<file path="config.mk">
export PLATFORM = asap7
export DESIGN_NAME = sdf_r2_stage_ctrl
export DESIGN_NICKNAME = d
export VERILOG_FILES = /design/src/rtl/sdf_r2_stage_ctrl.sv
export SDC_FILE = /design/constraint.sdc
export NUM_CORES = 1
export LEC_CHECK = 0
export ABC_AREA = 0
export BUFFER_PORTS_ARGS = -buffer_cell BUFx2_ASAP7_75t_R
export CORE_MARGIN = 1.5
export CORE_UTILIZATION = 55
export CORNER = WC
export CTS_CLUSTER_DIAMETER = 30
export DETAILED_ROUTE_END_ITERATION = 10
export PLACE_DENSITY = 0.77
export SYNTH_ARGS = -nofsm -noshare
export SYNTH_HDL_FRONTEND = slang
export SYNTH_SLANG_ARGS = --single-unit
</file>
<file path="constraint.sdc">
# times in ps, capacitances in fF
create_clock -name clk -period 395 [get_ports clk]
set_input_delay 19.75 -clock clk [delete_from_list [all_inputs] [get_ports clk]]
set_output_delay 19.75 -clock clk [all_outputs]
set_load 1 [all_outputs]
</file>
<file path="src/rtl/sdf_r2_stage_ctrl.sv">
// Control and delay-line storage for one radix-2 SDF FFT stage: sequences the butterfly
// state code, recirculates SR outputs as B after DEPTH advances, and issues twiddle exponents.
module sdf_r2_stage_ctrl #(
   parameter int DEPTH = 16,
   parameter int CNT_W = 4,
   parameter int DW    = 12
) (
   input  logic             clk,
   input  logic             rst_n,
   input  logic             in_valid,
   input  logic [DW-1:0]    sr_r,
   input  logic [DW-1:0]    sr_i,
   output logic [1:0]       state,
   output logic [DW-1:0]    b_r,
   output logic [DW-1:0]    b_i,
   output logic [CNT_W-1:0] wn_idx,
   output logic             out_valid,
   output logic             frame_done,
   output logic             err
);

   typedef enum logic [1:0] {
      IDLE    = 2'b00,
      FIRST   = 2'b01,
      SECOND  = 2'b10,
      WAITING = 2'b11
   } state_t;

   localparam logic [CNT_W-1:0] CNT_LAST = CNT_W'(DEPTH - 1);

   state_t           state_r;
   state_t           state_s;
   logic [CNT_W-1:0] cnt_r;
   logic             cont_r;
   logic             err_r;
   logic             adv_s;
   logic [2*DW-1:0]  line_r [DEPTH];

   // Effective state: an IDLE stage that sees a sample behaves as WAITING in that same cycle.
   always_comb begin
      state_s = state_r;
      if (state_r == IDLE && in_valid && rst_n) begin
         state_s = WAITING;
      end else begin
         state_s = state_r;
      end
   end

   // Shift enable: the SECOND half always advances, loading and waiting halves follow in_valid.
   always_comb begin
      adv_s = 1'b0;
      case (state_s)
         WAITING, FIRST: adv_s = in_valid;
         SECOND:         adv_s = 1'b1;
         default:        adv_s = 1'b0;
      endcase
   end

   // Sequencer, sample counter, continuation/error flags and delay line.
   always_ff @(posedge clk or negedge rst_n) begin
      if (!rst_n) begin
         state_r <= IDLE;
         cnt_r   <= {CNT_W{1'b0}};
         cont_r  <= 1'b0;
         err_r   <= 1'b0;
         for (int i = 0; i < DEPTH; i++) begin
            line_r[i] <= {(2*DW){1'b0}};
         end
      end else begin
         if (adv_s) begin
            cnt_r     <= cnt_r + CNT_W'(1);
            line_r[0] <= {sr_r, sr_i};
            for (int i = 1; i < DEPTH; i++) begin
               line_r[i] <= line_r[i-1];
            end
            if (cnt_r == CNT_LAST) begin
               case (state_s)
                  WAITING: state_r <= FIRST;
                  FIRST:   state_r <= SECOND;
                  SECOND:  state_r <= cont_r ? FIRST : IDLE;
                  default: state_r <= IDLE;
               endcase
            end else begin
               state_r <= state_s;
            end
         end
         // cont is latched at the start of SECOND; a gap afterwards while reloading is a violation.
         if (state_s == SECOND) begin
            if (cnt_r == {CNT_W{1'b0}}) begin
               cont_r <= in_valid;
            end else if (cont_r && !in_valid) begin
               err_r <= 1'b1;
            end
         end
      end
   end

   // Output decode.
   always_comb begin
      state      = state_s;
      b_r        = line_r[DEPTH-1][2*DW-1:DW];
      b_i        = line_r[DEPTH-1][DW-1:0];
      wn_idx     = {CNT_W{1'b0}};
      out_valid  = 1'b0;
      frame_done = 1'b0;
      err        = err_r;
      if (state_s == SECOND) begin
         wn_idx     = cnt_r;
         out_valid  = 1'b1;
         frame_done = (cnt_r == CNT_LAST);
      end else begin
         out_valid  = (state_s == FIRST) && in_valid;
      end
   end

endmodule

</file>
==> results.ini, run 1 <==
[routing]
drtAntennaViolNets = 0
vias = 17500
top_layer = M7
wire_per_inst_um = 2.57
wl_m4_um = 722
wl_um = 5880
drt_iter0_drc = 609
drc = 0
via_per_inst = 7.62
wl_m3_um = 3260
wl_m2_um = 1690
drt_pre_antenna_iters = 4

[min_path]
hold_path_class = in -> async

[cells_and_area]
postLayoutCoreUtil = 0.746
area_growth_pct = 33.6
drive_above_1_share = 0.239
fin_nets = 2130
multi_input_area_um2 = 82.0
n_antenna_cell = 0
nFillCells = 1418
seq_area_um2 = 149
fin_area_um2 = 326

[power]
p_per_area_nw_per_um2 = 12400
p_leak_nw = 3390
peakVddDrop_v = 0.00705

[global_routing]
grt_usage = 0.0974
grt_overflow = 0
grt_pass1_wl_um = 7680
grt_max_degree = 91
grt_pass1_vias = 14800

[critical_path]
crit_path_end_kind = flop
cp-start-kind = flop
crit_fanout = 8
path_class = reg -> reg
crit_arrival_ps = 572
crit_required_ps = 510

[yosys]
synth_area_leaders = DFFASRHQNx1 61%, AOI21x1 17%, AND3x1 14%, BUFx2 3.4%, BUFx3 1.4%
synth.distinct_cells = 23
avgSynthCellArea_um2 = 0.174
synth_area_leader_cell = DFFASRHQNx1
yosys_warnings = 1
syn_inst = 1405
synth-seq-area-share = 0.608
yosys_register_bits = 392
syn_area_um2 = 244
synth_top_area_frac = 0.608

[timing]
finalCritPeriodShare = 1.16
tightest_slew_ps = 239
max_slew_margin = 0.253
rsz0062_at_grt = true
fmax_mhz = 2190
clock_skew_ps = 17.1
period_minus_slack_ps = 456
setup_viol = 397
final_hold_viol_count = 0
drv_slew = 0
fin_hold_ws_ps = 11.1
setup_slack_ps = -61.3
tns_ps = -15801

[floorplanning]
core_area_um2 = 438
row_count = 77
die-area_um2 = 580
start_util = 0.558
die_h_um = 24.1
dieWidth_um = 24.1
io_pins = 60

[clock_network]
clk_latency_ps = 156
clock_path_buffers = 3
cts.sinks = 392
numCtsBuffers = 45
cts_tree = done
clkTransAtPathRegs_ps = 27
cts-root-buf = BUFx4
htree_levels = 2

[run_status]
violations = setup timing
status = complete, but fails checks

[placement]
dpl_cell_area_um2 = 268
place_congestion = 0.554
portBuffers = 59
dp_hpwl_um = 2620

[run]
cap_violations = 0

power by group:
group          internal [mW]  switching, mW  total (mW)
Clock                  0.463          0.327       0.790
Combinational          0.686          0.596        1.28
Sequential              1.63          0.353        1.99
Total                   2.78           1.28        4.06
synthesized netlist by cell type (all sizes together):
library cell	number
AND4	1
OR4	2
XOR2	2
NAND2	3
AND2	2
NOR2	7
TIEHI	1
AOI21	361
XNOR2	2
AO22	1
OA21	1
OR3	2
DFFASRHQN	392
AOI211	1
BUF	154
AO21	31
INV	53
AND3	387
OAI21	2
worst paths after layout:
| path | from | end | slack (ps) | depth (start not counted) |
|---|---|---|---|---|
| min in group clk | rst_n | line_r[270] | 24 | 6 |
| worst max register to register | state_r[0] | line_r[56] | -61 | 10 |
| worst min-delay path | rst_n | err | 11 | 5 |
| worst max-delay path | state_r[0] | line_r[56] | -61 | 10 |
| max in group asynchronous | rst_n | line_r[103] | 150 | 6 |
| worst min register to register | line_r[99] | line_r[75] | 70 | 1 |
layer usage:
layer / GRT usage / vias to the layer above
M1: - / 5836
M2: 0.218 / 9771
M3: 0.212 / 1637
M4: 0.0240 / 203
M5: 0.0216 / 4
M6: 0 / 2
M7: 0 / -
registers in the layout, summed over array words and instances (netlist names):
| name | flops |
|---|---|
| b_i | 12 |
| cnt_r | 4 |
| cont_r | 1 |
| b_r | 12 |
| state_r | 2 |
| err | 1 |
| line_r | 360 |
kinds of logic (layout without fill, tap and decap cells):
| family | count (synthesis) | after routing | synth area share |
|---|---|---|---|
| buf+inv | 207 | 547 | 0.0581 |
| other cells | 1 | 392 | 0.000179 |
| xor+xnor | 4 | 4 | 0.00263 |
| simple gates | 404 | 404 | 0.145 |
| compound gates | 397 | 397 | 0.186 |
| flops | 392 | 392 | 0.608 |
timing repair:
| item | in CTS | in global routing |
|---|---|---|
| hold buffers | 131 | 0 |
| endpoints found under the setup margin | 98 | 395 |
| setup buffers | 19 | 38 |
| gates cloned | 16 | 69 |
| hold endpoints to repair | 130 | 0 |
| gates resized for setup | 111 | 337 |
| pin swaps | 25 | 10 |
worst max-delay path, stage by stage, from the launching register on:
cell	delay, ps
DFFASRHQNx1	101
BUFx3	43
INVx3	16
BUFx6f	23
OAI21x1	28
BUFx6f	49
BUFx3	39
BUFx12f	31
BUFx12f	28
AND3x1	30
AOI21x1	21
cell usage in the layout (no fill, tap or decap), types with 3 or more instances in the layout:
master	instances
AND3x1	387
AOI21x1	361
NOR2x2	5
BUFx4	7
BUFx12f	130
INVx1	50
BUFx10	6
BUFx5	4
BUFx4f	4
BUFx2	221
BUFx6f	49
INVx3	3
DFFASRHQNx1	392
BUFx8	53
AO21x1	31
TIEHIx1	392
BUFx3	17
metrics by stage:
| step | setup slack [ps] | power [mW] | instances |
|---|---|---|---|
| after floorplan | 9.86 | 2.75 | 1796 |
| after global placement | 10.6 | 2.89 | 1943 |
| after detailed placement | 5.29 | 2.92 | 1943 |
| after global routing | -81.3 | 4.17 | 2290 |
| after CTS | -50.2 | 3.77 | 2189 |
| final | -61.3 | 4.06 | 2290 |
area by class of cell:
type                            instances  share of cell area
Tap cell                              154              0.0138
Multi-Input combinational cell        805               0.251
Sequential cell                       392               0.455
Clock buffer                           79              0.0379
Timing Repair Buffer                  414               0.182
Tie cell                              392              0.0525
Clock inverter                          1            0.000223
Inverter                               53             0.00733
Note: power is estimated with default switching activity, not from simulation.
==> run 2: changes to the inputs <==
--- a/config.mk
+++ b/config.mk
@@ -10,6 +10,7 @@
 export CORE_MARGIN = 1.5
 export CORE_UTILIZATION = 55
 export CORNER = WC
+export CTS_BUF_LIST = BUFx8_ASAP7_75t_R
 export CTS_CLUSTER_DIAMETER = 30
 export DETAILED_ROUTE_END_ITERATION = 10
 export PLACE_DENSITY = 0.77
==> run 2 against run 1 <==
Compared with the run above:
- worst hold slack lost 11 ps
- critical endpoint is now out_valid
- the flow still finishes with violations (setup timing)
- highest routed layer is now M5
- global-route usage fell by 0.78 points
- count of clock-buffer cells in the layout is 22 lower
- total power shrank 9.5%
- register-to-register slack improved by 51 ps
- die area stayed put
- largest cell class unchanged
==> results.ini, run 2 (synthesized netlist as in run 1, its figures left out) <==
[routing]
drt_pre_antenna_iters = 4  ; unchanged
drt_iter0_drc = 581  ; -4.6%
drtAntennaViolNets = 0  ; unchanged
wire_per_inst_um = 2.05  ; -20%
vias = 15500  ; -11%
drc = 0  ; unchanged
wl_um = 4390  ; -25%
via_per_inst = 7.22  ; -5.3%

[clock_network]
cts.sinks = 392  ; unchanged
clkTransAtPathRegs_ps = 23  ; -4 ps
cts-root-buf = BUFx8
clk_latency_ps = 122  ; -34 ps
numCtsBuffers = 45  ; unchanged
clock_path_buffers = 3  ; unchanged
htree_levels = 2  ; unchanged
cts_tree = done

[timing]
final_hold_viol_count = 0  ; unchanged
rsz0062_at_grt = true
finalCritPeriodShare = 1.03  ; -0.123
clock_skew_ps = 9.44  ; -7.66 ps
setup_slack_ps = -12.5  ; +48.7 ps
setup_viol = 214  ; -46%
fin_hold_ws_ps = 0.0256  ; -11.0 ps
period_minus_slack_ps = 408  ; -48.7 ps
max_slew_margin = 0.181  ; -0.0723
fmax_mhz = 2450  ; +12%
tightest_slew_ps = 262  ; +23.1 ps
drv_slew = 0  ; unchanged
tns_ps = -784  ; +15017 ps

[power]
p_per_area_nw_per_um2 = 12600  ; +1.0%
cell_internal_pwr_mw = 2.52  ; -9.5%
peakVddDrop_v = 0.00649  ; -8.0%
p_switching_mw = 1.16  ; -9.3%
comb_power_share = 0.272  ; -0.044
power_frac_clock = 0.192  ; -0.003
sw_frac_of_total = 0.315  ; +0.000491
p_leak_nw = 2660  ; -22%
p_seq_frac = 0.537  ; +0.048

[floorplanning]
dieWidth_um = 24.1  ; unchanged
die_h_um = 24.1  ; unchanged
row_count = 77  ; unchanged
start_util = 0.558  ; unchanged
io_pins = 60  ; unchanged
core_area_um2 = 438  ; unchanged
die-area_um2 = 580  ; unchanged

[critical_path]
crit_fanout = 9  ; +1
crit_required_ps = 375  ; -135 ps
path_class = reg -> out
cp-start-kind = flop
crit_path_end_kind = output pin
rr_worst_depth = 8  ; -2
worstReg2RegStart = state_r[0]
r2r_slack_ps = -10  ; +51 ps
crit_arrival_ps = 388  ; -184 ps
reg2reg_to = line_r[281]

[global_routing]
grt_pass1_wl_um = 7180  ; -6.6%
grt_max_degree = 91  ; unchanged
grt_usage = 0.0896  ; -0.00782
grt_pass1_vias = 14200  ; -3.8%
grt_overflow = 0  ; unchanged

[cells_and_area]
multi_input_area_um2 = 81.7  ; -0.36%
nFillCells = 1910  ; +35%
fin_area_um2 = 293  ; -10%
final_cell_mix = 392 x DFFASRHQNx1, 392 x TIEHIx1, 387 x AND3x1
seq_area_um2 = 149  ; unchanged
regMostFlops = line_r
n_antenna_cell = 0  ; unchanged
drive_above_1_share = 0.172  ; -0.0671
largest_reg_flops = 360  ; unchanged
fin_nets = 1981  ; -7.0%
area_growth_pct = 19.7

[run_status]
violations = setup timing
status = complete, but fails checks

[placement]
portBuffers = 59  ; unchanged
place_congestion = 0.554  ; unchanged
dp_hpwl_um = 2620  ; unchanged
dpl_cell_area_um2 = 268  ; unchanged

[min_path]
hold_path_class = in -> async

[run]
cap_violations = 0  ; unchanged

[run 2: cell count changes in the layout (fill, tap and decap cells not counted), sizes merged]
cell / previous run / this run
BUF: 493 / 322
INV: 54 / 76
[run 2: critical path: stages (launching register included)]
cell and delay [ps]:
DFFASRHQNx1 96, BUFx3 40, NAND2x2 23, BUFx12f 33, INVx2 10, AO21x1 32
BUFx3 28
[run 2: repair_timing]
| item | 4_1_cts | 5_1_grt |
|---|---|---|
| hold endpoints to repair | 130 | 3 |
| resized for setup | 48 | 39 |
| setup buffers | 5 | 12 |
| cloned | 2 | 7 |
| hold buffers | 90 | 3 |
| setup endpoints to repair | 19 | 384 |
| pin swaps | 25 | 6 |
[run 2: cell type report]
| cell class | count | area share |
|---|---|---|
| Inverter | 53 | 0.00812 |
| Tap cell | 154 | 0.0154 |
| Timing Repair Buffer | 265 | 0.0927 |
| Sequential cell | 392 | 0.508 |
| Multi-Input combinational cell | 805 | 0.279 |
| Clock inverter | 23 | 0.00399 |
| Clock buffer | 57 | 0.0341 |
| Tie cell | 392 | 0.0586 |
[run 2: power by group through the flow]
stage	logic [mW]	registers (mW)	clock network, mW
after floorplan	0.814	1.94	0
after global placement	0.907	1.99	0
after detailed placement	0.926	1.99	0
after CTS	0.968	1.97	0.709
after global routing	1.06	2.00	0.740
final	1.00	1.97	0.705
[run 2: worst max path at each step]
stage	from	end	slack (ps)	depth (start not counted)
2_1_floorplan	state_r[1]	line_r[353]	10	6
3_3_place_gp	state_r[0]	line_r[246]	11	5
3_5_place_dp	state_r[0]	line_r[42]	5	5
4_1_cts	state_r[0]	out_valid	-19	6
5_1_grt	state_r[0]	out_valid	-27	6
6_report	state_r[0]	out_valid	-13	6
[run 2: per-layer routing]
layer,global-route usage,wire length (um),up-vias
M7,0,0,-
M6,0,0,0
M5,0.0196,106,0
M4,0.0169,392,108
M3,0.196,2440,952
M2,0.206,1450,8861
M1,-,-,5538
[run 2: through the flow]
step                      setup WS, ps  power (mW)  utilization  instances
after floorplan                   9.86        2.75            -       1796
after global placement            10.6        2.89        0.613       1943
after detailed placement          5.29        2.92        0.613       1943
after CTS                        -19.1        3.65        0.659       2120
after global routing             -27.2        3.80        0.668       2141
final                            -12.5        3.68        0.668       2141
==> run 3: changes to the inputs <==
--- a/config.mk
+++ b/config.mk
@@ -6,14 +6,14 @@
 export NUM_CORES = 1
 export LEC_CHECK = 0
 export ABC_AREA = 0
-export BUFFER_PORTS_ARGS = -buffer_cell BUFx2_ASAP7_75t_R
 export CORE_MARGIN = 1.5
 export CORE_UTILIZATION = 55
 export CORNER = WC
 export CTS_BUF_LIST = BUFx8_ASAP7_75t_R
 export CTS_CLUSTER_DIAMETER = 30
 export DETAILED_ROUTE_END_ITERATION = 10
-export PLACE_DENSITY = 0.77
+export DONT_BUFFER_PORTS = 1
+export PLACE_DENSITY = 0.76
 export SYNTH_ARGS = -nofsm -noshare
 export SYNTH_HDL_FRONTEND = slang
 export SYNTH_SLANG_ARGS = --single-unit
==> run 3 against run 2 <==
Compared with the run above:
- register-to-register slack better by 2 ps
- clock skew shrank 2.2 ps
- count of clock-buffer cells in the layout fell by 3
- largest power group unchanged
- critical path depth increased by 1
- sequential share of layout area is 0.84 points higher
- critical path type is now reg -> reg
- worst setup slack better by 4.9 ps
- highest routed layer unchanged
- wire length shrank 3.0%
- final area fell by 1.6%
- the run ends with slew limit, setup timing unresolved
- core utilization is 1.1 points lower
- non-clock buffer count is 58 lower
- via count decreased by 1.0%
- final cell count shrank 2.8%
==> results.ini, run 3 (synthesized netlist as in run 1, its figures left out) <==
[global_routing]
grt_pass1_vias = 13800  ; -2.7%
grt_usage = 0.0872  ; -0.00235
grt_pass1_wl_um = 7000  ; -2.4%
grt_overflow = 0  ; unchanged
grt_max_degree = 211  ; +130%

[routing]
vias = 15300  ; -1.0%
via_per_inst = 7.35  ; +1.8%
drtAntennaViolNets = 0  ; unchanged
wl_um = 4260  ; -3.0%
wire_per_inst_um = 2.05  ; -0.23%
wl_m4_um = 400  ; +2.0%
wl_m2_um = 1440  ; -0.41%
drt_pre_antenna_iters = 4  ; unchanged
wl_m3_um = 2300  ; -6.0%
drt_iter0_drc = 672  ; +16%
drc = 0  ; unchanged

[placement]
dp_hpwl_um = 2410  ; -7.8%
place_congestion = 0.533  ; -3.6%
post-place-ws_ps = -47.3  ; -52.6 ps
portBuffers = 0  ; -100%

[timing]
tightest_slew_ps = 415  ; +153 ps
fmax_mhz = 2480  ; +1.2%
clock_skew_ps = 7.21  ; -2.23 ps
setup_slack_ps = -7.56  ; +4.94 ps
rsz0062_at_grt = true
finalCritPeriodShare = 1.02  ; -0.0125
final_hold_viol_count = 0  ; unchanged
setup_viol = 98  ; -54%
max_slew_margin = -0.297  ; -0.478
drv_slew = 103  ; +103
period_minus_slack_ps = 403  ; -4.94 ps

[critical_path]
reg2reg_to = line_r[96]
crit_required_ps = 484  ; +109 ps
worstReg2RegStart = state_r[0]
rr_worst_depth = 7  ; -1
path_class = reg -> reg
worst_path_max_delay_cell = DFFASRHQNx1
crit_arrival_ps = 491  ; +104 ps
crit_chain = BUFx3 > NAND2x2 > BUFx3 > NAND2x2 > BUFx12f > BUFx6f > AOI21x1
crit_fanout = 19  ; +10
max_stage_delay_ps = 93  ; -4 ps
crit_path_end_kind = flop
r2r_slack_ps = -8  ; +2 ps
cp-start-kind = flop

[cells_and_area]
n_antenna_cell = 0  ; unchanged
largest_reg_flops = 360  ; unchanged
regMostFlops = line_r
drive_above_1_share = 0.143  ; -0.0290
fin_nets = 1925  ; -2.8%
area_growth_pct = 17.8
final_cell_mix = 392 x DFFASRHQNx1, 392 x TIEHIx1, 387 x AND3x1
nFillCells = 1910  ; unchanged
postLayoutCoreUtil = 0.657  ; -0.0109

[floorplanning]
io_pins = 60  ; unchanged
die_h_um = 24.1  ; unchanged
core_area_um2 = 438  ; unchanged
die-area_um2 = 580  ; unchanged
start_util = 0.558  ; unchanged
row_count = 77  ; unchanged
dieWidth_um = 24.1  ; unchanged

[power]
p_leak_nw = 2570  ; -3.1%
peakVddDrop_v = 0.00553  ; -15%
p_per_area_nw_per_um2 = 12500  ; -0.43%

[min_path]
holdPathEnd = line_r[365]
min_delay_path_depth = 5
hold_path_class = in -> reg
hold_start = sr_i[5]

[clock_network]
cts_tree = done
cts-root-buf = BUFx8
clock_path_buffers = 3  ; unchanged
htree_levels = 2  ; unchanged
clkTransAtPathRegs_ps = 21  ; -2 ps
numCtsBuffers = 47  ; +4.4%
cts.sinks = 392  ; unchanged
clk_latency_ps = 123  ; about the same

[run]
cap_violations = 0  ; unchanged

[run_status]
status = complete, but fails checks
violations = slew limit, setup timing

==> run 3: per-stage QoR <==
stage                     instance area, um2  total power, mW  hold slack (ps)  std cells  TNS (ps)
after floorplan                          261             2.75            -8.50       1796         0
after global placement                   264             2.85            -5.23       1874    -10960
after detailed placement                 264             2.87            -5.50       1874    -13638
after CTS                                285             3.59            0.135       2074     -12.1
after global routing                     288             3.72           -0.447       2082     -1561
final                                    288             3.60             7.70       2082      -238
==> run 3: worst max-delay path by stage <==
| stage | startpoint | endpoint | slack [ps] | depth (start not counted) |
|---|---|---|---|---|
| finish | state_r[0] | line_r[96] | -8 | 7 |
| global route | state_r[1] | cnt_r[0] | -13 | 6 |
| CTS | state_r[1] | cnt_r[0] | -4 | 6 |
| detailed placement | rst_n | line_r[119] | -47 | 6 |
| global placement | rst_n | line_r[356] | -41 | 6 |
| floorplan | state_r[1] | line_r[353] | 10 | 6 |
==> run 3: report_power, final <==
part / total (mW) / internal (mW) / switching [mW]
logic: 0.950 / 0.457 / 0.491
registers: 1.97 / 1.64 / 0.337
clock network: 0.678 / 0.370 / 0.308
==> run 3: cell type report <==
cell class / instances / area, um2 / area share
well taps: 154 / 4.49 / 0.0156
multi-input cells: 805 / 81.6 / 0.284
clock inverters: 25 / 1.18 / 0.00410
flip-flops and latches: 392 / 149 / 0.516
repair buffers: 207 / 22.9 / 0.0797
tie cells: 392 / 17.1 / 0.0596
inverters: 53 / 2.38 / 0.00826
clock buffers: 54 / 9.45 / 0.0328
==> run 3: timing repair <==
item,4_1_cts,5_1_grt
endpoints found under the hold margin,214,1
endpoints found under the setup margin,46,360
pin swaps,2,2
setup buffers,6,4
hold buffers,111,1
cloned,4,1
==> run 3: layer usage <==
layer	GRT usage	part of all wire	up-vias
M1	-	-	5423
M2	0.205	0.34	8820
M3	0.184	0.54	939
M4	0.0174	0.094	116
M5	0.0209	0.028	0
M6	0	0	0
M7	0	0	-
==> run 3: worst max-delay path, delay by kind of cell (launching register included) <==
family | cells | cell delay (ps)
AND/OR/NAND/NOR | 2 | 53
AO/OA/AOI/OAI | 1 | 23
buffers and inverters | 4 | 178
flip-flops | 1 | 93
